**config.mk**
```make
export PLATFORM = asap7
export DESIGN_NAME = axi_master_interface_flat
export DESIGN_NICKNAME = d
export VERILOG_FILES = /design/src/rtl/axi_master_interface_if.sv /design/src/rtl/axi_master_interface.sv /design/src/flat_wrapper.sv
export SDC_FILE = /design/constraint.sdc
export NUM_CORES = 1
export LEC_CHECK = 0
export BUFFER_PORTS_ARGS = -buffer_cell BUFx2_ASAP7_75t_R
export CAP_MARGIN = 10
export CORE_MARGIN = 1
export CORE_UTILIZATION = 45
export CORNER = BC
export DETAILED_ROUTE_END_ITERATION = 16
export PLACE_DENSITY = 0.84
export SETUP_SLACK_MARGIN = 20.0
export SLEW_MARGIN = 40
export SYNTH_ARGS = -nofsm -noshare
export SYNTH_HDL_FRONTEND = slang
export SYNTH_SLANG_ARGS = --single-unit
export TNS_END_PERCENT = 100
```
**constraint.sdc**
```tcl
# times in ps, capacitances in fF
create_clock -name ACLK -period 250 [get_ports ACLK]
set_input_delay 50 -clock ACLK [delete_from_list [all_inputs] [get_ports ACLK]]
set_output_delay 50 -clock ACLK [all_outputs]
set_load 10 [all_outputs]
```
**src/rtl/axi_master_interface_if.sv**
```systemverilog
// Signal bundles for axi_master_interface: the simple user request bus and
// the AXI4 master port. In each bundle the master modport is the initiator side.
interface user_bus_if #(
  parameter int ADDR_WIDTH = 32,
  parameter int DATA_WIDTH = 32
);
  logic [ADDR_WIDTH-1:0]   awaddr;
  logic [7:0]              awlen;
  logic                    awvalid;
  logic                    awready;
  logic [DATA_WIDTH-1:0]   wdata;
  logic [DATA_WIDTH/8-1:0] wstrb;
  logic                    wlast;
  logic                    wvalid;
  logic                    wready;
  logic [ADDR_WIDTH-1:0]   araddr;
  logic [7:0]              arlen;
  logic                    arvalid;
  logic                    arready;
  logic [DATA_WIDTH-1:0]   rdata;
  logic                    rlast;
  logic                    rvalid;
  logic                    rready;
  logic                    wr_err;
  logic                    rd_err;

  modport master (
    output awaddr, awlen, awvalid, input awready,
    output wdata, wstrb, wlast, wvalid, input wready,
    output araddr, arlen, arvalid, input arready,
    input  rdata, rlast, rvalid, output rready,
    input  wr_err, rd_err
  );
  modport slave (
    input  awaddr, awlen, awvalid, output awready,
    input  wdata, wstrb, wlast, wvalid, output wready,
    input  araddr, arlen, arvalid, output arready,
    output rdata, rlast, rvalid, input rready,
    output wr_err, rd_err
  );
endinterface

interface axi4_if #(
  parameter int ADDR_WIDTH = 32,
  parameter int DATA_WIDTH = 32,
  parameter int ID_WIDTH   = 1
);
  logic [ID_WIDTH-1:0]     awid;
  logic [ADDR_WIDTH-1:0]   awaddr;
  logic [7:0]              awlen;
  logic [2:0]              awsize;
  logic [1:0]              awburst;
  logic [3:0]              awcache;
  logic [2:0]              awprot;
  logic                    awvalid;
  logic                    awready;
  logic [DATA_WIDTH-1:0]   wdata;
  logic [DATA_WIDTH/8-1:0] wstrb;
  logic                    wlast;
  logic                    wvalid;
  logic                    wready;
  logic [ID_WIDTH-1:0]     bid;
  logic [1:0]              bresp;
  logic                    bvalid;
  logic                    bready;
  logic [ID_WIDTH-1:0]     arid;
  logic [ADDR_WIDTH-1:0]   araddr;
  logic [7:0]              arlen;
  logic [2:0]              arsize;
  logic [1:0]              arburst;
  logic [3:0]              arcache;
  logic [2:0]              arprot;
  logic                    arvalid;
  logic                    arready;
  logic [ID_WIDTH-1:0]     rid;
  logic [DATA_WIDTH-1:0]   rdata;
  logic [1:0]              rresp;
  logic                    rlast;
  logic                    rvalid;
  logic                    rready;

  modport master (
    output awid, awaddr, awlen, awsize, awburst, awcache, awprot, awvalid, input awready,
    output wdata, wstrb, wlast, wvalid, input wready,
    input  bid, bresp, bvalid, output bready,
    output arid, araddr, arlen, arsize, arburst, arcache, arprot, arvalid, input arready,
    input  rid, rdata, rresp, rlast, rvalid, output rready
  );
  modport slave (
    input  awid, awaddr, awlen, awsize, awburst, awcache, awprot, awvalid, output awready,
    input  wdata, wstrb, wlast, wvalid, output wready,
    output bid, bresp, bvalid, input bready,
    input  arid, araddr, arlen, arsize, arburst, arcache, arprot, arvalid, output arready,
    output rid, rdata, rresp, rlast, rvalid, input rready
  );
endinterface

```
**src/rtl/axi_master_interface.sv**
```systemverilog
// User-bus to AXI4 master bridge: registered AW/AR slices, outstanding-burst
// caps, W beats gated behind accepted addresses, sticky response error flags.
module axi_master_interface #(
  parameter int C_M_AXI_ADDR_WIDTH = 32,
  parameter int C_M_AXI_DATA_WIDTH = 32,
  parameter int C_M_AXI_ID_WIDTH   = 1,
  parameter int C_M_AXI_THREAD_ID  = 0,
  parameter int MAX_OUTSTANDING    = 4
) (
  input  logic      ACLK,
  input  logic      ARESET,
  user_bus_if.slave usr,
  axi4_if.master    m_axi
);
  localparam int CW = $clog2(MAX_OUTSTANDING + 1);
  localparam logic [CW-1:0] CNT_ZERO = {CW{1'b0}};
  localparam logic [CW-1:0] CNT_MAX  = CW'(MAX_OUTSTANDING);
  localparam logic [2:0]    AXSIZE   = 3'($clog2(C_M_AXI_DATA_WIDTH / 8));
  localparam logic [C_M_AXI_ADDR_WIDTH-1:0] ADDR_ZERO = {C_M_AXI_ADDR_WIDTH{1'b0}};

  logic [CW-1:0] wr_cnt;
  logic [CW-1:0] rd_cnt;
  logic [CW-1:0] wcredit;
  logic aw_accept, ar_accept, w_last_beat, b_done, r_beat, r_last_beat;
  logic unused_ids;

  // Up/down counter step; simultaneous inc and dec cancel, never wraps below zero.
  function automatic logic [CW-1:0] cnt_step(input logic [CW-1:0] cnt,
                                             input logic inc, input logic dec);
    case ({inc, dec})
      2'b10:   cnt_step = cnt + CW'(1);
      2'b01:   cnt_step = (cnt != CNT_ZERO) ? cnt - CW'(1) : cnt;
      default: cnt_step = cnt;
    endcase
  endfunction

  assign usr.awready = (!m_axi.awvalid || m_axi.awready) && (wr_cnt < CNT_MAX);
  assign usr.arready = (!m_axi.arvalid || m_axi.arready) && (rd_cnt < CNT_MAX);
  assign aw_accept   = usr.awvalid && usr.awready;
  assign ar_accept   = usr.arvalid && usr.arready;
  assign b_done      = m_axi.bvalid;
  assign r_beat      = m_axi.rvalid && m_axi.rready;
  assign r_last_beat = r_beat && m_axi.rlast;
  assign w_last_beat = usr.wvalid && usr.wready && usr.wlast;

  // Fixed burst attributes; responses carry one thread so IDs are not inspected.
  assign m_axi.awid    = C_M_AXI_ID_WIDTH'(C_M_AXI_THREAD_ID);
  assign m_axi.awsize  = AXSIZE;
  assign m_axi.awburst = 2'b01;
  assign m_axi.awcache = 4'b0011;
  assign m_axi.awprot  = 3'b000;
  assign m_axi.arid    = C_M_AXI_ID_WIDTH'(C_M_AXI_THREAD_ID);
  assign m_axi.arsize  = AXSIZE;
  assign m_axi.arburst = 2'b01;
  assign m_axi.arcache = 4'b0011;
  assign m_axi.arprot  = 3'b000;
  assign m_axi.bready  = 1'b1;
  assign unused_ids    = &{1'b0, m_axi.bid, m_axi.rid};

  assign m_axi.wvalid = usr.wvalid && (wcredit != CNT_ZERO);
  assign usr.wready   = m_axi.wready && (wcredit != CNT_ZERO);
  assign m_axi.wdata  = usr.wdata;
  assign m_axi.wstrb  = usr.wstrb;
  assign m_axi.wlast  = usr.wlast;

  assign usr.rdata    = m_axi.rdata;
  assign usr.rlast    = m_axi.rlast;
  assign usr.rvalid   = m_axi.rvalid;
  assign m_axi.rready = usr.rready;

  // AW slice: load on user accept, hold payload until the interconnect takes it.
  always_ff @(posedge ACLK or posedge ARESET) begin
    if (ARESET) begin
      m_axi.awvalid <= 1'b0;
      m_axi.awaddr  <= ADDR_ZERO;
      m_axi.awlen   <= 8'd0;
    end else if (aw_accept) begin
      m_axi.awvalid <= 1'b1;
      m_axi.awaddr  <= usr.awaddr;
      m_axi.awlen   <= usr.awlen;
    end else if (m_axi.awready) begin
      m_axi.awvalid <= 1'b0;
    end
  end

  // AR slice, same structure as AW.
  always_ff @(posedge ACLK or posedge ARESET) begin
    if (ARESET) begin
      m_axi.arvalid <= 1'b0;
      m_axi.araddr  <= ADDR_ZERO;
      m_axi.arlen   <= 8'd0;
    end else if (ar_accept) begin
      m_axi.arvalid <= 1'b1;
      m_axi.araddr  <= usr.araddr;
      m_axi.arlen   <= usr.arlen;
    end else if (m_axi.arready) begin
      m_axi.arvalid <= 1'b0;
    end
  end

  // Outstanding-burst, write-credit counters and sticky error flags.
  always_ff @(posedge ACLK or posedge ARESET) begin
    if (ARESET) begin
      wr_cnt     <= CNT_ZERO;
      rd_cnt     <= CNT_ZERO;
      wcredit    <= CNT_ZERO;
      usr.wr_err <= 1'b0;
      usr.rd_err <= 1'b0;
    end else begin
      wr_cnt     <= cnt_step(wr_cnt, aw_accept, b_done);
      rd_cnt     <= cnt_step(rd_cnt, ar_accept, r_last_beat);
      wcredit    <= cnt_step(wcredit, aw_accept, w_last_beat);
      usr.wr_err <= usr.wr_err || (b_done && (m_axi.bresp != 2'b00));
      usr.rd_err <= usr.rd_err || (r_beat && (m_axi.rresp != 2'b00));
    end
  end
endmodule

```
**src/flat_wrapper.sv**
```systemverilog
// flat-port wrapper written by rule: the top's interface ports become plain ports
module axi_master_interface_flat 
#(
  parameter int C_M_AXI_ADDR_WIDTH = 32,
  parameter int C_M_AXI_DATA_WIDTH = 32,
  parameter int C_M_AXI_ID_WIDTH   = 1,
  parameter int C_M_AXI_THREAD_ID  = 0,
  parameter int MAX_OUTSTANDING    = 4
)
  (ACLK, ARESET, usr_awaddr, usr_awlen, usr_awvalid, usr_awready, usr_wdata, usr_wstrb, usr_wlast, usr_wvalid, usr_wready, usr_araddr, usr_arlen, usr_arvalid, usr_arready, usr_rdata, usr_rlast, usr_rvalid, usr_rready, usr_wr_err, usr_rd_err, m_axi_awid, m_axi_awaddr, m_axi_awlen, m_axi_awsize, m_axi_awburst, m_axi_awcache, m_axi_awprot, m_axi_awvalid, m_axi_awready, m_axi_wdata, m_axi_wstrb, m_axi_wlast, m_axi_wvalid, m_axi_wready, m_axi_bid, m_axi_bresp, m_axi_bvalid, m_axi_bready, m_axi_arid, m_axi_araddr, m_axi_arlen, m_axi_arsize, m_axi_arburst, m_axi_arcache, m_axi_arprot, m_axi_arvalid, m_axi_arready, m_axi_rid, m_axi_rdata, m_axi_rresp, m_axi_rlast, m_axi_rvalid, m_axi_rready);
  user_bus_if #(.ADDR_WIDTH(32), .DATA_WIDTH(32)) usr_i ();
  axi4_if #(.ADDR_WIDTH(32), .DATA_WIDTH(32), .ID_WIDTH(1)) m_axi_i ();
  input  logic ACLK;
  input  logic ARESET;
  input wire logic [$bits(usr_i.awaddr)-1:0] usr_awaddr;
  input wire logic [$bits(usr_i.awlen)-1:0] usr_awlen;
  input wire logic [$bits(usr_i.awvalid)-1:0] usr_awvalid;
  output wire logic [$bits(usr_i.awready)-1:0] usr_awready;
  input wire logic [$bits(usr_i.wdata)-1:0] usr_wdata;
  input wire logic [$bits(usr_i.wstrb)-1:0] usr_wstrb;
  input wire logic [$bits(usr_i.wlast)-1:0] usr_wlast;
  input wire logic [$bits(usr_i.wvalid)-1:0] usr_wvalid;
  output wire logic [$bits(usr_i.wready)-1:0] usr_wready;
  input wire logic [$bits(usr_i.araddr)-1:0] usr_araddr;
  input wire logic [$bits(usr_i.arlen)-1:0] usr_arlen;
  input wire logic [$bits(usr_i.arvalid)-1:0] usr_arvalid;
  output wire logic [$bits(usr_i.arready)-1:0] usr_arready;
  output wire logic [$bits(usr_i.rdata)-1:0] usr_rdata;
  output wire logic [$bits(usr_i.rlast)-1:0] usr_rlast;
  output wire logic [$bits(usr_i.rvalid)-1:0] usr_rvalid;
  input wire logic [$bits(usr_i.rready)-1:0] usr_rready;
  output wire logic [$bits(usr_i.wr_err)-1:0] usr_wr_err;
  output wire logic [$bits(usr_i.rd_err)-1:0] usr_rd_err;
  output wire logic [$bits(m_axi_i.awid)-1:0] m_axi_awid;
  output wire logic [$bits(m_axi_i.awaddr)-1:0] m_axi_awaddr;
  output wire logic [$bits(m_axi_i.awlen)-1:0] m_axi_awlen;
  output wire logic [$bits(m_axi_i.awsize)-1:0] m_axi_awsize;
  output wire logic [$bits(m_axi_i.awburst)-1:0] m_axi_awburst;
  output wire logic [$bits(m_axi_i.awcache)-1:0] m_axi_awcache;
  output wire logic [$bits(m_axi_i.awprot)-1:0] m_axi_awprot;
  output wire logic [$bits(m_axi_i.awvalid)-1:0] m_axi_awvalid;
  input wire logic [$bits(m_axi_i.awready)-1:0] m_axi_awready;
  output wire logic [$bits(m_axi_i.wdata)-1:0] m_axi_wdata;
  output wire logic [$bits(m_axi_i.wstrb)-1:0] m_axi_wstrb;
  output wire logic [$bits(m_axi_i.wlast)-1:0] m_axi_wlast;
  output wire logic [$bits(m_axi_i.wvalid)-1:0] m_axi_wvalid;
  input wire logic [$bits(m_axi_i.wready)-1:0] m_axi_wready;
  input wire logic [$bits(m_axi_i.bid)-1:0] m_axi_bid;
  input wire logic [$bits(m_axi_i.bresp)-1:0] m_axi_bresp;
  input wire logic [$bits(m_axi_i.bvalid)-1:0] m_axi_bvalid;
  output wire logic [$bits(m_axi_i.bready)-1:0] m_axi_bready;
  output wire logic [$bits(m_axi_i.arid)-1:0] m_axi_arid;
  output wire logic [$bits(m_axi_i.araddr)-1:0] m_axi_araddr;
  output wire logic [$bits(m_axi_i.arlen)-1:0] m_axi_arlen;
  output wire logic [$bits(m_axi_i.arsize)-1:0] m_axi_arsize;
  output wire logic [$bits(m_axi_i.arburst)-1:0] m_axi_arburst;
  output wire logic [$bits(m_axi_i.arcache)-1:0] m_axi_arcache;
  output wire logic [$bits(m_axi_i.arprot)-1:0] m_axi_arprot;
  output wire logic [$bits(m_axi_i.arvalid)-1:0] m_axi_arvalid;
  input wire logic [$bits(m_axi_i.arready)-1:0] m_axi_arready;
  input wire logic [$bits(m_axi_i.rid)-1:0] m_axi_rid;
  input wire logic [$bits(m_axi_i.rdata)-1:0] m_axi_rdata;
  input wire logic [$bits(m_axi_i.rresp)-1:0] m_axi_rresp;
  input wire logic [$bits(m_axi_i.rlast)-1:0] m_axi_rlast;
  input wire logic [$bits(m_axi_i.rvalid)-1:0] m_axi_rvalid;
  output wire logic [$bits(m_axi_i.rready)-1:0] m_axi_rready;
  assign usr_i.awaddr = usr_awaddr;
  assign usr_i.awlen = usr_awlen;
  assign usr_i.awvalid = usr_awvalid;
  assign usr_awready = usr_i.awready;
  assign usr_i.wdata = usr_wdata;
  assign usr_i.wstrb = usr_wstrb;
  assign usr_i.wlast = usr_wlast;
  assign usr_i.wvalid = usr_wvalid;
  assign usr_wready = usr_i.wready;
  assign usr_i.araddr = usr_araddr;
  assign usr_i.arlen = usr_arlen;
  assign usr_i.arvalid = usr_arvalid;
  assign usr_arready = usr_i.arready;
  assign usr_rdata = usr_i.rdata;
  assign usr_rlast = usr_i.rlast;
  assign usr_rvalid = usr_i.rvalid;
  assign usr_i.rready = usr_rready;
  assign usr_wr_err = usr_i.wr_err;
  assign usr_rd_err = usr_i.rd_err;
  assign m_axi_awid = m_axi_i.awid;
  assign m_axi_awaddr = m_axi_i.awaddr;
  assign m_axi_awlen = m_axi_i.awlen;
  assign m_axi_awsize = m_axi_i.awsize;
  assign m_axi_awburst = m_axi_i.awburst;
  assign m_axi_awcache = m_axi_i.awcache;
  assign m_axi_awprot = m_axi_i.awprot;
  assign m_axi_awvalid = m_axi_i.awvalid;
  assign m_axi_i.awready = m_axi_awready;
  assign m_axi_wdata = m_axi_i.wdata;
  assign m_axi_wstrb = m_axi_i.wstrb;
  assign m_axi_wlast = m_axi_i.wlast;
  assign m_axi_wvalid = m_axi_i.wvalid;
  assign m_axi_i.wready = m_axi_wready;
  assign m_axi_i.bid = m_axi_bid;
  assign m_axi_i.bresp = m_axi_bresp;
  assign m_axi_i.bvalid = m_axi_bvalid;
  assign m_axi_bready = m_axi_i.bready;
  assign m_axi_arid = m_axi_i.arid;
  assign m_axi_araddr = m_axi_i.araddr;
  assign m_axi_arlen = m_axi_i.arlen;
  assign m_axi_arsize = m_axi_i.arsize;
  assign m_axi_arburst = m_axi_i.arburst;
  assign m_axi_arcache = m_axi_i.arcache;
  assign m_axi_arprot = m_axi_i.arprot;
  assign m_axi_arvalid = m_axi_i.arvalid;
  assign m_axi_i.arready = m_axi_arready;
  assign m_axi_i.rid = m_axi_rid;
  assign m_axi_i.rdata = m_axi_rdata;
  assign m_axi_i.rresp = m_axi_rresp;
  assign m_axi_i.rlast = m_axi_rlast;
  assign m_axi_i.rvalid = m_axi_rvalid;
  assign m_axi_rready = m_axi_i.rready;
  axi_master_interface #(.C_M_AXI_ADDR_WIDTH(C_M_AXI_ADDR_WIDTH), .C_M_AXI_DATA_WIDTH(C_M_AXI_DATA_WIDTH), .C_M_AXI_ID_WIDTH(C_M_AXI_ID_WIDTH), .C_M_AXI_THREAD_ID(C_M_AXI_THREAD_ID), .MAX_OUTSTANDING(MAX_OUTSTANDING)) u_core (.ACLK(ACLK), .ARESET(ARESET), .usr(usr_i), .m_axi(m_axi_i));
endmodule
```
==> results of run 1 <==
==> cell type report <==
class                      count  area, sq um  share of cell area
clock buffer                  13        1.473             0.01731
clock inverter                 1      0.07290           0.0008570
inverter                      92        4.039             0.04748
multi-input combinational    216        21.53              0.2532
sequential                    93        35.25              0.4145
tap                           90        2.624             0.03085
tie                          120        5.249             0.06171
timing repair buffer         196        14.81              0.1742
==> metal layers <==
layer / part of all wire / vias up / track usage
M5: 0.11 / 22 / 0.05442
M3: 0.43 / 335 / 0.1434
M2: 0.34 / 2440 / 0.1581
M7: 0 / - / 0
M6: 0.0030 / 0 / 0.003053
M1: - / 1773 / -
M4: 0.12 / 229 / 0.03584
==> state kept, by name (all words and copies together) (netlist names) <==
register              cells
u_core.m_axi.araddr      32
u_core.m_axi.awaddr      32
u_core.m_axi.arlen        8
u_core.m_axi.awlen        8
u_core.rd_cnt             3
u_core.wcredit            3
u_core.wr_cnt             3
u_core.m_axi.arvalid      1
u_core.m_axi.awvalid      1
u_core.usr.rd_err         1
u_core.usr.wr_err         1
==> cell usage after synthesis <==
library cell	n
OA21x2	86
OA211x2	4
AND2x2	3
NOR2x1	2
AOI21x1	3
AO221x1	1
AO21x2	2
INVx1	92
AOI211x1	1
NAND2x2	1
NAND3x1	2
AO22x1	1
BUFx3	5
BUFx4f	4
OR3x1	2
OAI21x1	4
NOR3x1	2
NAND2x1	3
OR2x2	82
BUFx2	108
TIEHIx1	1
AO21x1	6
AND4x1	2
XNOR2x1	2
DFFASRHQNx1	93
TIELOx1	1
XNOR2x2	4
AND3x1	3
BUFx6f	1
==> through the flow <==
step           instances  power, mW
6_report             821      2.743
5_1_grt              821      2.824
4_1_cts              820      2.754
3_5_place_dp         806      2.446
3_3_place_gp         806      2.434
2_1_floorplan        639      2.284
==> critical path, delay by kind of cell, from the launching register on <==
family                 cells  cell delay (ps)
AND/OR/NAND/NOR            2               41
buffers and inverters      1               25
flip-flops                 1               55
==> cells by family after synthesis <==
group                     Yosys count  synth area share
AOI/OAI and AO/OA                 108            0.1610
xor gates and xnor gates            6           0.01420
buffers and inverters             210            0.1854
DFF                                93            0.5049
other                               2          0.001253
and+or+nand+nor                   102            0.1332
==> report_power, final <==
group	switching, mW	internal (mW)
sequential	0.0826	0.798
clock	0.174	0.143
combinational	0.986	0.559
==> how the worst max path moves through the flow <==
stage                 startpoint                       to  slack (ps)  cells after the start
2_1_floorplan             ARESET   u_core.m_axi.araddr[0]          30                      1
3_3_place_gp       m_axi_arready  u_core.m_axi.araddr[16]          54                      5
3_5_place_dp       m_axi_arready    u_core.m_axi.arlen[6]          53                      5
4_1_cts        u_core.wcredit[1]             m_axi_wvalid          28                      3
5_1_grt        u_core.wcredit[1]             m_axi_wvalid          23                      3
6_report       u_core.wcredit[1]             m_axi_wvalid          30                      3
==> summary.md, run 1 <==
| Metric | Value |
|---|---|
| Setup violators final | 0 |
| Share of the synthesized area in the top cell type | 0.5049 |
| Min-delay src | m_axi_arready |
| Number of synthesized register bits | slightly above 90 |
| Commonest non-fill, non-tap cell in the layout | BUFx2 |
| TritonCTS clock tree | built |
| Grt ovf | 0 |
| Final wirelength | between 1 and 1.5 mm |
| CP endpoint kind | primary output |
| # nets final | approximately 900 |
| CTS root buffer | BUFx4 |
| Tmin final | around 220 ps |
| Synth unique cells | 29 |
| Wire per inst | roughly 1.6 um |
| Post-route ant nets | 0 |
| Final Util | 0.5637 |
| Starting Density | 0.4627 |
| Setup CP Type | flip-flop to primary output |
| VDD IR max | 7.426 mV |
| Ant diodes | 0 |
| WHS Path Cells | 2 |
| Leakage | around 43 nW |
| Avg Inst Size Synth | about 0.13 sq um |
| Chip width | 14.46 um |
| Fin Clk Skew | about 3.5 ps |
| Worst Tran Pin Value | ~84 ps |
| Post-Synthesis Cells | 521 |
| Tightest Hold Check Type | input pin to flip-flop |
| Dpl cell area | between 80 and 90 sq um |
| Tcrit/Tclk final | 0.8785 |
| Boundary Pins | approximately 350 |
| CTS H-tree lvls | 3 |
| Ys Warns | 1 |
| CTS resizes | 0 |
| Share of cells above drive strength 1 | 0.5376 |
| Core box area | 150.9 sq um |
| Final Hold Violating Endpoints | 0 |
| Global-route wire length before repair | ~2.1 mm |
| Max Clock Freq | approximately 4600 MHz |
| Worst path max stage delay | about 55 ps |
| Cell taking the most area after synthesis | DFFASRHQNx1 |
| Crit path cell chain | NAND3x1 > AND2x2 > BUFx2 |
| Largest net degree at the start of global routing | 94 |
| Vias in the first global route | ~4,600 |
| Max Slew Vio Count | 0 |
| Sequential area share after synthesis | 0.5049 |
| Relative slew slack | 0.7377 |
| Detail Placement HPWL | about 1.0 mm |
| Clock tree buffer depth | 2 |
| Post-CTS Hold Buffers | 0 |
| DR iter-0 viols | 117 |
| Vias/cell | between 5 and 6 |
| Synth area leaders | DFFASRHQNx1, OA21x2, BUFx2 |
| Crit path DAT | 170 ps |
| Post-Place Worst Slack | around 53 ps |
| Post-route DRC | 0 |
| R2r setup slk | 57 ps |
| Worst-Skew Late Latency | about 48 ps |
| Area growth, synth to finish | 21.82% |
| Drt first pass iters | 3 |
| Post-CTS Setup Bufs | 0 |
| M4 wire length | around 160 um |
| Die ar. | between 200 and 250 sq um |
| Clock transition at the registers of the reported paths | 20 ps |
| M2 wire length | approximately 460 um |
| Post-Layout Inst Area | 85.06 sq um |
| Gr usage total | 0.07891 |
| Critical path startpoint category | flip-flop |
| Crit Path Max Fanout | 3 |
| Vias | about 4,800 |
| R2r startpoint | u_core.m_axi.arvalid |
| Worst r2r dst | u_core.m_axi.araddr[13] |
| Final setup TNS | 0 ps |
| Routability cong. | 0.5637 |
| Most frequent cells in the layout | BUFx2, TIEHIx1, DFFASRHQNx1 |
| Port Buffers | approximately 190 |
| Die Y | 14.46 um |
| Max cap viols | 0 |
| Routed M3 length | just under 600 um |
| Setup WS post-layout | 30.37 ps |
| R2r worst-path depth | 4 |
| Post-Syn Area | 69.82 sq um |
| RSZ-0062 raised after global routing | false |
| Slowest-stage cell, CP | DFFASRHQNx1 |
| Row count | 45 |
| CP Data Required Time | 200 ps |
| Pwr Density | approximately 32,000 mW/mm^2 |
| Total clock sinks | 93 |
| CTS Buf Count | 9 |
| FILL cells | 830 |
| WHS Endpoint | u_core.m_axi.arvalid |
| Worst hold margin | slightly below 7 ps |
| Run status | completed |
Note: power is estimated with default switching activity, not from simulation.
==> run 2, diff against run 1 <==
--- a/config.mk
+++ b/config.mk
@@ -5,13 +5,14 @@
 export SDC_FILE = /design/constraint.sdc
 export NUM_CORES = 1
 export LEC_CHECK = 0
+export ABC_AREA = 1
 export BUFFER_PORTS_ARGS = -buffer_cell BUFx2_ASAP7_75t_R
 export CAP_MARGIN = 10
 export CORE_MARGIN = 1
 export CORE_UTILIZATION = 45
 export CORNER = BC
 export DETAILED_ROUTE_END_ITERATION = 16
-export PLACE_DENSITY = 0.84
+export PLACE_DENSITY = 0.89
 export SETUP_SLACK_MARGIN = 20.0
 export SLEW_MARGIN = 40
 export SYNTH_ARGS = -nofsm -noshare
==> run 2 against run 1 <==
  * Synthesized cell count up 4.4%
  * Design area increased by 1.1%
  * Core utilization rose by 0.63 points
  * Via count is 1.2% lower
  * Critical path type unchanged
  * First-iteration DRC count up 30%
  * Worst setup slack improved by 1.9 ps
  * Die area is 0.25% higher
  * Fmax up 0.87%
  * Largest cell class unchanged
==> summary.md, run 2 <==
| Metric | Value |
|---|---|
| Crit path DAT | 168 ps (was 170 ps) |
| Vias in the first global route | 4,501 (was 4,614) |
| Routability cong. | 0.5665 (was 0.5637) |
| Area growth, synth to finish | 22.82% (was 21.82%) |
| R2r setup slk | 51 ps (was 57 ps) |
| Synth top cells by count | BUFx2, INVx1, NOR2x1 (was BUFx2, DFFASRHQNx1, INVx1) |
| R2r worst-path depth | 5 (was 4) |
| Detail Placement HPWL | 1.095 mm (was 1.049 mm) |
| Worst Tran Pin Value | 128.2 ps (was 83.92 ps) |
| Chip width | 14.47 um (was 14.46 um) |
| Synth unique cells | 22 (was 29) |
| Vias | 4,741 (was 4,799) |
| Critical path startpoint category | flip-flop (unchanged) |
| Final Hold Violating Endpoints | 0 (unchanged) |
| Most used flip-flop cell after synthesis | DFFASRHQNx1 (unchanged) |
| CP delay by family, top | flip-flops (unchanged) |
| Global-route wire length before repair | 2.123 mm (was 2.143 mm) |
| Crit path cell chain | INVx1 > AOI21x1 > BUFx2 (was NAND3x1 > AND2x2 > BUFx2) |
| Run status | completed (unchanged) |
| Post-Syn Area | 70.03 sq um (was 69.82 sq um) |
| Relative slew slack | 0.5995 (was 0.7377) |
| Worst path max stage delay | 53 ps (was 55 ps) |
| Gr usage total | 0.07870 (was 0.07891) |
| Row count | 45 (unchanged) |
| Final wirelength | 1.353 mm (unchanged) |
| Pwr Density | 43,340 mW/mm^2 (was 32,240 mW/mm^2) |
| Grt ovf | 0 (unchanged) |
| Post-route ant nets | 0 (unchanged) |
| CP Data Required Time | 200 ps (about the same) |
| CTS H-tree lvls | 3 (unchanged) |
| Max cap viols | 0 (unchanged) |
| Reg area | 35.25 sq um (unchanged) |
| Tmin final | 217.7 ps (was 219.6 ps) |
| Multi-input logic area | 21.49 sq um (was 21.53 sq um) |
| Core box area | 150.9 sq um (unchanged) |
| Die Y | 14.47 um (was 14.46 um) |
| Dpl cell area | 83.70 sq um (was 83.19 sq um) |
| Share of the synthesized area in the top cell type | 0.5034 (was 0.5049) |
| Worst-Skew Late Latency | 48 ps (about the same) |
| Tightest Hold Check Type | input pin to flip-flop (unchanged) |
| Post-Place Worst Slack | 59.43 ps (was 53.49 ps) |
| # nets final | 920 (was 895) |
| Post-route DRC | 0 (unchanged) |
| Share of cells above drive strength 1 | 0.3008 (was 0.5376) |
| Most frequent cells in the layout | BUFx2, TIEHIx1, INVx1 (was BUFx2, TIEHIx1, DFFASRHQNx1) |
| Leakage | 36.11 nW (was 42.88 nW) |
| Vias/cell | 5.591 (was 5.845) |
| Post-Synthesis Cells | 544 (was 521) |
| Routed M3 length | 577 um (was 584 um) |
| Top flop regs | u_core.m_axi.araddr x32, u_core.m_axi.awaddr x32 (unchanged) |
| Max Clock Freq | 4593 MHz (was 4553 MHz) |
| Clock transition at the registers of the reported paths | 21 ps (was 20 ps) |
| Starting Density | 0.4641 (was 0.4627) |
| Post-Layout Inst Area | 86.01 sq um (was 85.06 sq um) |
| Die ar. | 209.5 sq um (was 209.0 sq um) |
| Clock tree buffer depth | 2 (unchanged) |
| TritonCTS clock tree | built (unchanged) |
| M4 wire length | 203 um (was 158 um) |
| Setup WS post-layout | 32.26 ps (was 30.37 ps) |
| Ys async rst share | 1.000 (unchanged) |
| VDD IR max | 8.062 mV (was 7.426 mV) |
| Max Slew Vio Count | 0 (unchanged) |
| Slowest-stage cell, CP | DFFASRHQNx1 (unchanged) |
| Setup violators final | 0 (unchanged) |
| Ant diodes | 0 (unchanged) |
| WP depth | 3 (unchanged) |
| Tcrit/Tclk final | 0.8710 (was 0.8785) |
| RSZ-0062 raised after global routing | false (unchanged) |
| Drt first pass iters | 4 (was 3) |
| Wire per inst | 1.596 um (was 1.648 um) |
| Final setup TNS | 0 ps (unchanged) |
| Avg Inst Size Synth | 0.1287 sq um (was 0.1340 sq um) |
| Ys Warns | 1 (unchanged) |
| Commonest non-fill, non-tap cell in the layout | BUFx2 (unchanged) |
| M2 wire length | 426 um (was 462 um) |
| CP endpoint kind | primary output (unchanged) |
| Count leader, synth | BUFx2 (unchanged) |
| DR iter-0 viols | 152 (was 117) |
| Port Buffers | 188 (unchanged) |
| Largest net degree at the start of global routing | 61 (was 94) |
| Number of synthesized register bits | 93 (unchanged) |
| CP bufs+invs | 2 (was 1) |
| FILL cells | 787 (was 830) |
| Sequential area share after synthesis | 0.5034 (was 0.5049) |
| Cell taking the most area after synthesis | DFFASRHQNx1 (unchanged) |
| WHS Path Cells | 2 (unchanged) |
| CTS Buf Count | 9 (unchanged) |
| Boundary Pins | 354 (unchanged) |
| Crit Path Max Fanout | 3 (unchanged) |
| Setup CP Type | flip-flop to primary output (unchanged) |
| Fin Clk Skew | 2.772 ps (was 3.505 ps) |
| Synth area leaders | DFFASRHQNx1, NOR2x1, BUFx2 (was DFFASRHQNx1, OA21x2, BUFx2) |
| CTS root buffer | BUFx4 (unchanged) |
| Total clock sinks | 93 (unchanged) |
[run 2: cell types whose count changed after synthesis, moves of 3 or more]
cell     change
NOR2x1      +92
OA21x2      -85
OR2x2       -81
AO21x1      +76
NAND2x1     +14
OAI21x1     +13
INVx1       +10
BUFx3        +4
BUFx4f       -4
OA211x2      -4
AND3x1       -3
XOR2x2       +3
[run 2: where the power goes]
part           leakage, nW  switching [mW]  internal [mW]
clock                 1.32           0.210          0.125
sequential            10.7           0.221          0.956
combinational         24.1            1.52          0.695
total                 36.1            1.95           1.78
[run 2: layer usage]
metal,GRT usage,share of wire,up-vias
M2,0.1573,0.31,2291
M1,-,-,1817
M5,0.04735,0.095,42
M6,0.01160,0.013,0
M7,0,0,-
M3,0.1417,0.43,390
M4,0.03923,0.15,201
[run 2: logic make-up after synthesis]
group	after synthesis	share of synthesized area
xor gates and xnor gates	6	0.01395
other	2	0.001249
buffers and inverters	221	0.1901
and+or+nand+nor	119	0.1537
DFF	93	0.5034
AOI/OAI and AO/OA	103	0.1376
[run 2: timing repair]
| action | 4_1_cts | 5_1_grt |
|---|---|---|
| gates cloned | 0 | 0 |
| resized for setup | 0 | 0 |
| endpoints found under the setup margin | 1 | 1 |
| endpoints found under the hold margin | 0 | 0 |
| pin swaps | 0 | 1 |
| setup buffers | 1 | 1 |
| hold buffers | 0 | 0 |
[run 2: metrics by stage]
| step | hold slack (ps) | utilization | power [mW] | instances |
|---|---|---|---|---|
| after CTS | 4.913 | 0.5694 | 3.742 | 847 |
| after global routing | 3.763 | 0.5700 | 3.841 | 848 |
| after global placement | 37.23 | 0.5547 | 3.388 | 830 |
| final | 6.368 | 0.5700 | 3.727 | 848 |
| after detailed placement | 37.25 | 0.5547 | 3.410 | 830 |
| after floorplan | 35.80 | - | 3.106 | 662 |
[run 2: cell type report]
class	instances	share of cell area
Sequential cell	93	0.4099
Timing Repair Buffer	197	0.1705
Multi-Input combinational cell	228	0.2499
Tie cell	120	0.06103
Inverter	104	0.05340
Clock buffer	10	0.01271
Tap cell	90	0.03051
Clock inverter	6	0.01204
[run 2: worst paths after layout]
check / startpoint / endpoint
worst min register to register: u_core.usr.rd_err / u_core.usr.rd_err
worst max-delay path: u_core.rd_cnt[2] / usr_arready
min in group asynchronous: ARESET / u_core.m_axi.awlen[5]
worst min-delay path: m_axi_awready / u_core.m_axi.awvalid
worst max register to register: u_core.m_axi.awvalid / u_core.m_axi.awaddr[11]
max in group asynchronous: ARESET / u_core.rd_cnt[1]
==> run 3, diff against run 2 <==
==> constraint.sdc (replaced) <==
# times in ps, capacitances in fF
create_clock -name ACLK -period 250 [get_ports ACLK]
set_input_delay 50 -clock ACLK [delete_from_list [all_inputs] [get_ports ACLK]]
set_output_delay 50 -clock ACLK [all_outputs]
set_load 1 [all_outputs]
==> run 3 against run 2 <==
  * Design area fell by 0.20%
  * Clock power barely moved
  * Via count down 0.17%
  * Sequential share of layout area grew 0.084 points
  * Combinational power decreased by 42%
  * Critical path depth up 1
  * Core utilization shrank 0.12 points
  * Wire length about the same
  * Critical path type unchanged
  * Critical endpoint is now usr_wready
  * Largest power group unchanged
==> summary.md, run 3 (same netlist as run 2, synthesis figures left out) <==
| Metric | Value |
|---|---|
| Die Y | 14.47 um (unchanged) |
| Worst path max stage delay | 56 ps (was 53 ps) |
| Setup CP Type | flip-flop to primary output (unchanged) |
| Chip width | 14.47 um (unchanged) |
| R2r setup slk | 50 ps (was 51 ps) |
| VDD IR max | 6.925 mV (was 8.062 mV) |
| Share of cells above drive strength 1 | 0.2989 (was 0.3008) |
| CTS root buffer | BUFx4 (unchanged) |
| DR iter-0 viols | 155 (was 152) |
| Max Slew Vio Count | 0 (unchanged) |
| Sw frac | 0.3736 (was 0.5237) |
| Leakage | 35.97 nW (was 36.11 nW) |
| Largest net degree at the start of global routing | 61 (unchanged) |
| Crit path cell chain | NAND2x1 > OAI21x1 > INVx1 > BUFx2 (was INVx1 > AOI21x1 > BUFx2) |
| Critical path startpoint category | flip-flop (unchanged) |
| Crit Path Max Fanout | 3 (unchanged) |
| Commonest non-fill, non-tap cell in the layout | BUFx2 (unchanged) |
| Setup violators final | 0 (unchanged) |
| Run status | completed (unchanged) |
| Core box area | 150.9 sq um (unchanged) |
| Final Util | 0.5688 (was 0.5700) |
| Tcrit/Tclk final | 0.8622 (was 0.8710) |
| Dpl cell area | 83.70 sq um (unchanged) |
| # nets final | 918 (was 920) |
| Pwr Density | 32,560 mW/mm^2 (was 43,340 mW/mm^2) |
| Sequential power share | 0.422 (was 0.316) |
| Final Hold Violating Endpoints | 0 (unchanged) |
| Worst-Skew Late Latency | 48 ps (about the same) |
| Max Clock Freq | 4639 MHz (was 4593 MHz) |
| CP endpoint kind | primary output (unchanged) |
| Fin Clk Skew | 2.768 ps (was 2.772 ps) |
| Switching power | 1.044 mW (was 1.952 mW) |
| Routability cong. | 0.5665 (unchanged) |
| Clock power share | 0.120 (was 0.090) |
| CTS H-tree lvls | 3 (unchanged) |
| Port Buffers | 188 (unchanged) |
| Detail Placement HPWL | 1.095 mm (unchanged) |
| Cells after DPL | 830 (unchanged) |
| Post-CTS Setup Bufs | 0 (was 1) |
| Die ar. | 209.5 sq um (unchanged) |
| Clock transition at the registers of the reported paths | 22 ps (was 21 ps) |
| Post-Layout Inst Area | 85.83 sq um (was 86.01 sq um) |
| Clock tree buffer depth | 2 (unchanged) |
| Vias/cell | 5.595 (was 5.591) |
| Finished Layout Cells | 846 (was 848) |
| TritonCTS clock tree | built (unchanged) |
| Tightest Hold Check Type | input pin to flip-flop (unchanged) |
| CTS Buf Count | 9 (unchanged) |
| Global-route wire length before repair | 2.120 mm (was 2.123 mm) |
| Worst hold margin | 6.359 ps (was 6.368 ps) |
| Internal | 1.751 mW (was 1.775 mW) |
| Final setup TNS | 0 ps (unchanged) |
| Most frequent cells in the layout | BUFx2, TIEHIx1, INVx1 (unchanged) |
| Post-CTS Hold Buffers | 0 (unchanged) |
| Tmin final | 215.6 ps (was 217.7 ps) |
| Ant diodes | 0 (unchanged) |
| Vias | 4,733 (was 4,741) |
| Row count | 45 (unchanged) |
| Post-route DRC | 0 (unchanged) |
| Wire per inst | 1.598 um (was 1.596 um) |
| CTS resizes | 0 (unchanged) |
| Top flop regs | u_core.m_axi.araddr x32, u_core.m_axi.awaddr x32 (unchanged) |
| Relative slew slack | 0.6080 (was 0.5995) |
| Max cap viols | 0 (unchanged) |
| Worst Tran Pin Value | 125.4 ps (was 128.2 ps) |
| Crit path DAT | 166 ps (was 168 ps) |
| Starting Density | 0.4641 (unchanged) |
| Total clock sinks | 93 (unchanged) |
| Slowest-stage cell, CP | DFFASRHQNx1 (unchanged) |
| RSZ-0062 raised after global routing | false (unchanged) |
| Drt first pass iters | 6 (was 4) |
| Area growth, synth to finish | 22.57% (was 22.82%) |
| Post-route ant nets | 0 (unchanged) |
| Boundary Pins | 354 (unchanged) |
| Gr usage total | 0.07860 (was 0.07870) |
| Logic pwr share | 0.458 (was 0.595) |
| Final wirelength | 1.352 mm (was 1.353 mm) |
| Vias in the first global route | 4,492 (was 4,501) |
| CP Data Required Time | 200 ps (about the same) |
| Grt ovf | 0 (unchanged) |
[run 3: worst max-delay path: cells and delay by family (launching register included)]
kind,cells,cell delay [ps]
AND/OR/NAND/NOR,1,23
buffers and inverters,2,22
flip-flops,1,56
AO/OA/AOI/OAI,1,15
[run 3: per-stage QoR]
stage                     setup WS, ps  total power [mW]
after floorplan                  30.08             2.121
after global placement           61.17             2.465
after detailed placement         59.43             2.487
after CTS                        32.88             2.814
after global routing             27.61             2.908
final                            34.44             2.795
[run 3: layout make-up]
class / count / area (sq um)
Clock inverter: 6 / 1.035
Inverter: 104 / 4.593
Fill cell: 788 / 65.07
Multi-Input combinational cell: 228 / 21.49
Tap cell: 90 / 2.624
Tie cell: 120 / 5.249
Clock buffer: 10 / 1.094
Sequential cell: 93 / 35.25
Timing Repair Buffer: 195 / 14.49
[run 3: path summary, 6_finish.rpt]
| kind | startpoint | to | depth (start not counted) |
|---|---|---|---|
| min in group asynchronous | ARESET | u_core.m_axi.awlen[5] | 2 |
| hold reg to reg | u_core.usr.rd_err | u_core.usr.rd_err | 1 |
| setup reg to reg | u_core.m_axi.awvalid | u_core.m_axi.awaddr[11] | 5 |
| hold / removal | m_axi_awready | u_core.m_axi.awvalid | 2 |
| max in group asynchronous | ARESET | u_core.rd_cnt[1] | 3 |
| setup / recovery | u_core.wcredit[0] | usr_wready | 4 |
[run 3: layer usage]
layer / up-vias / GRT usage / routed length (um)
M5: 42 / 0.04735 / 129
M3: 395 / 0.1414 / 576
M6: 0 / 0.01160 / 17
M4: 201 / 0.03923 / 203
M2: 2282 / 0.1572 / 424
M7: - / 0 / 0
M1: 1813 / - / -
[run 3: power groups by stage]
stage               sequential [mW]  clock, mW  combinational (mW)
floorplan                      1.18          0               0.941
global placement               1.19          0                1.27
detailed placement             1.20          0                1.29
CTS                            1.18      0.340                1.29
global route                   1.20      0.357                1.35
finish                         1.18      0.335                1.28
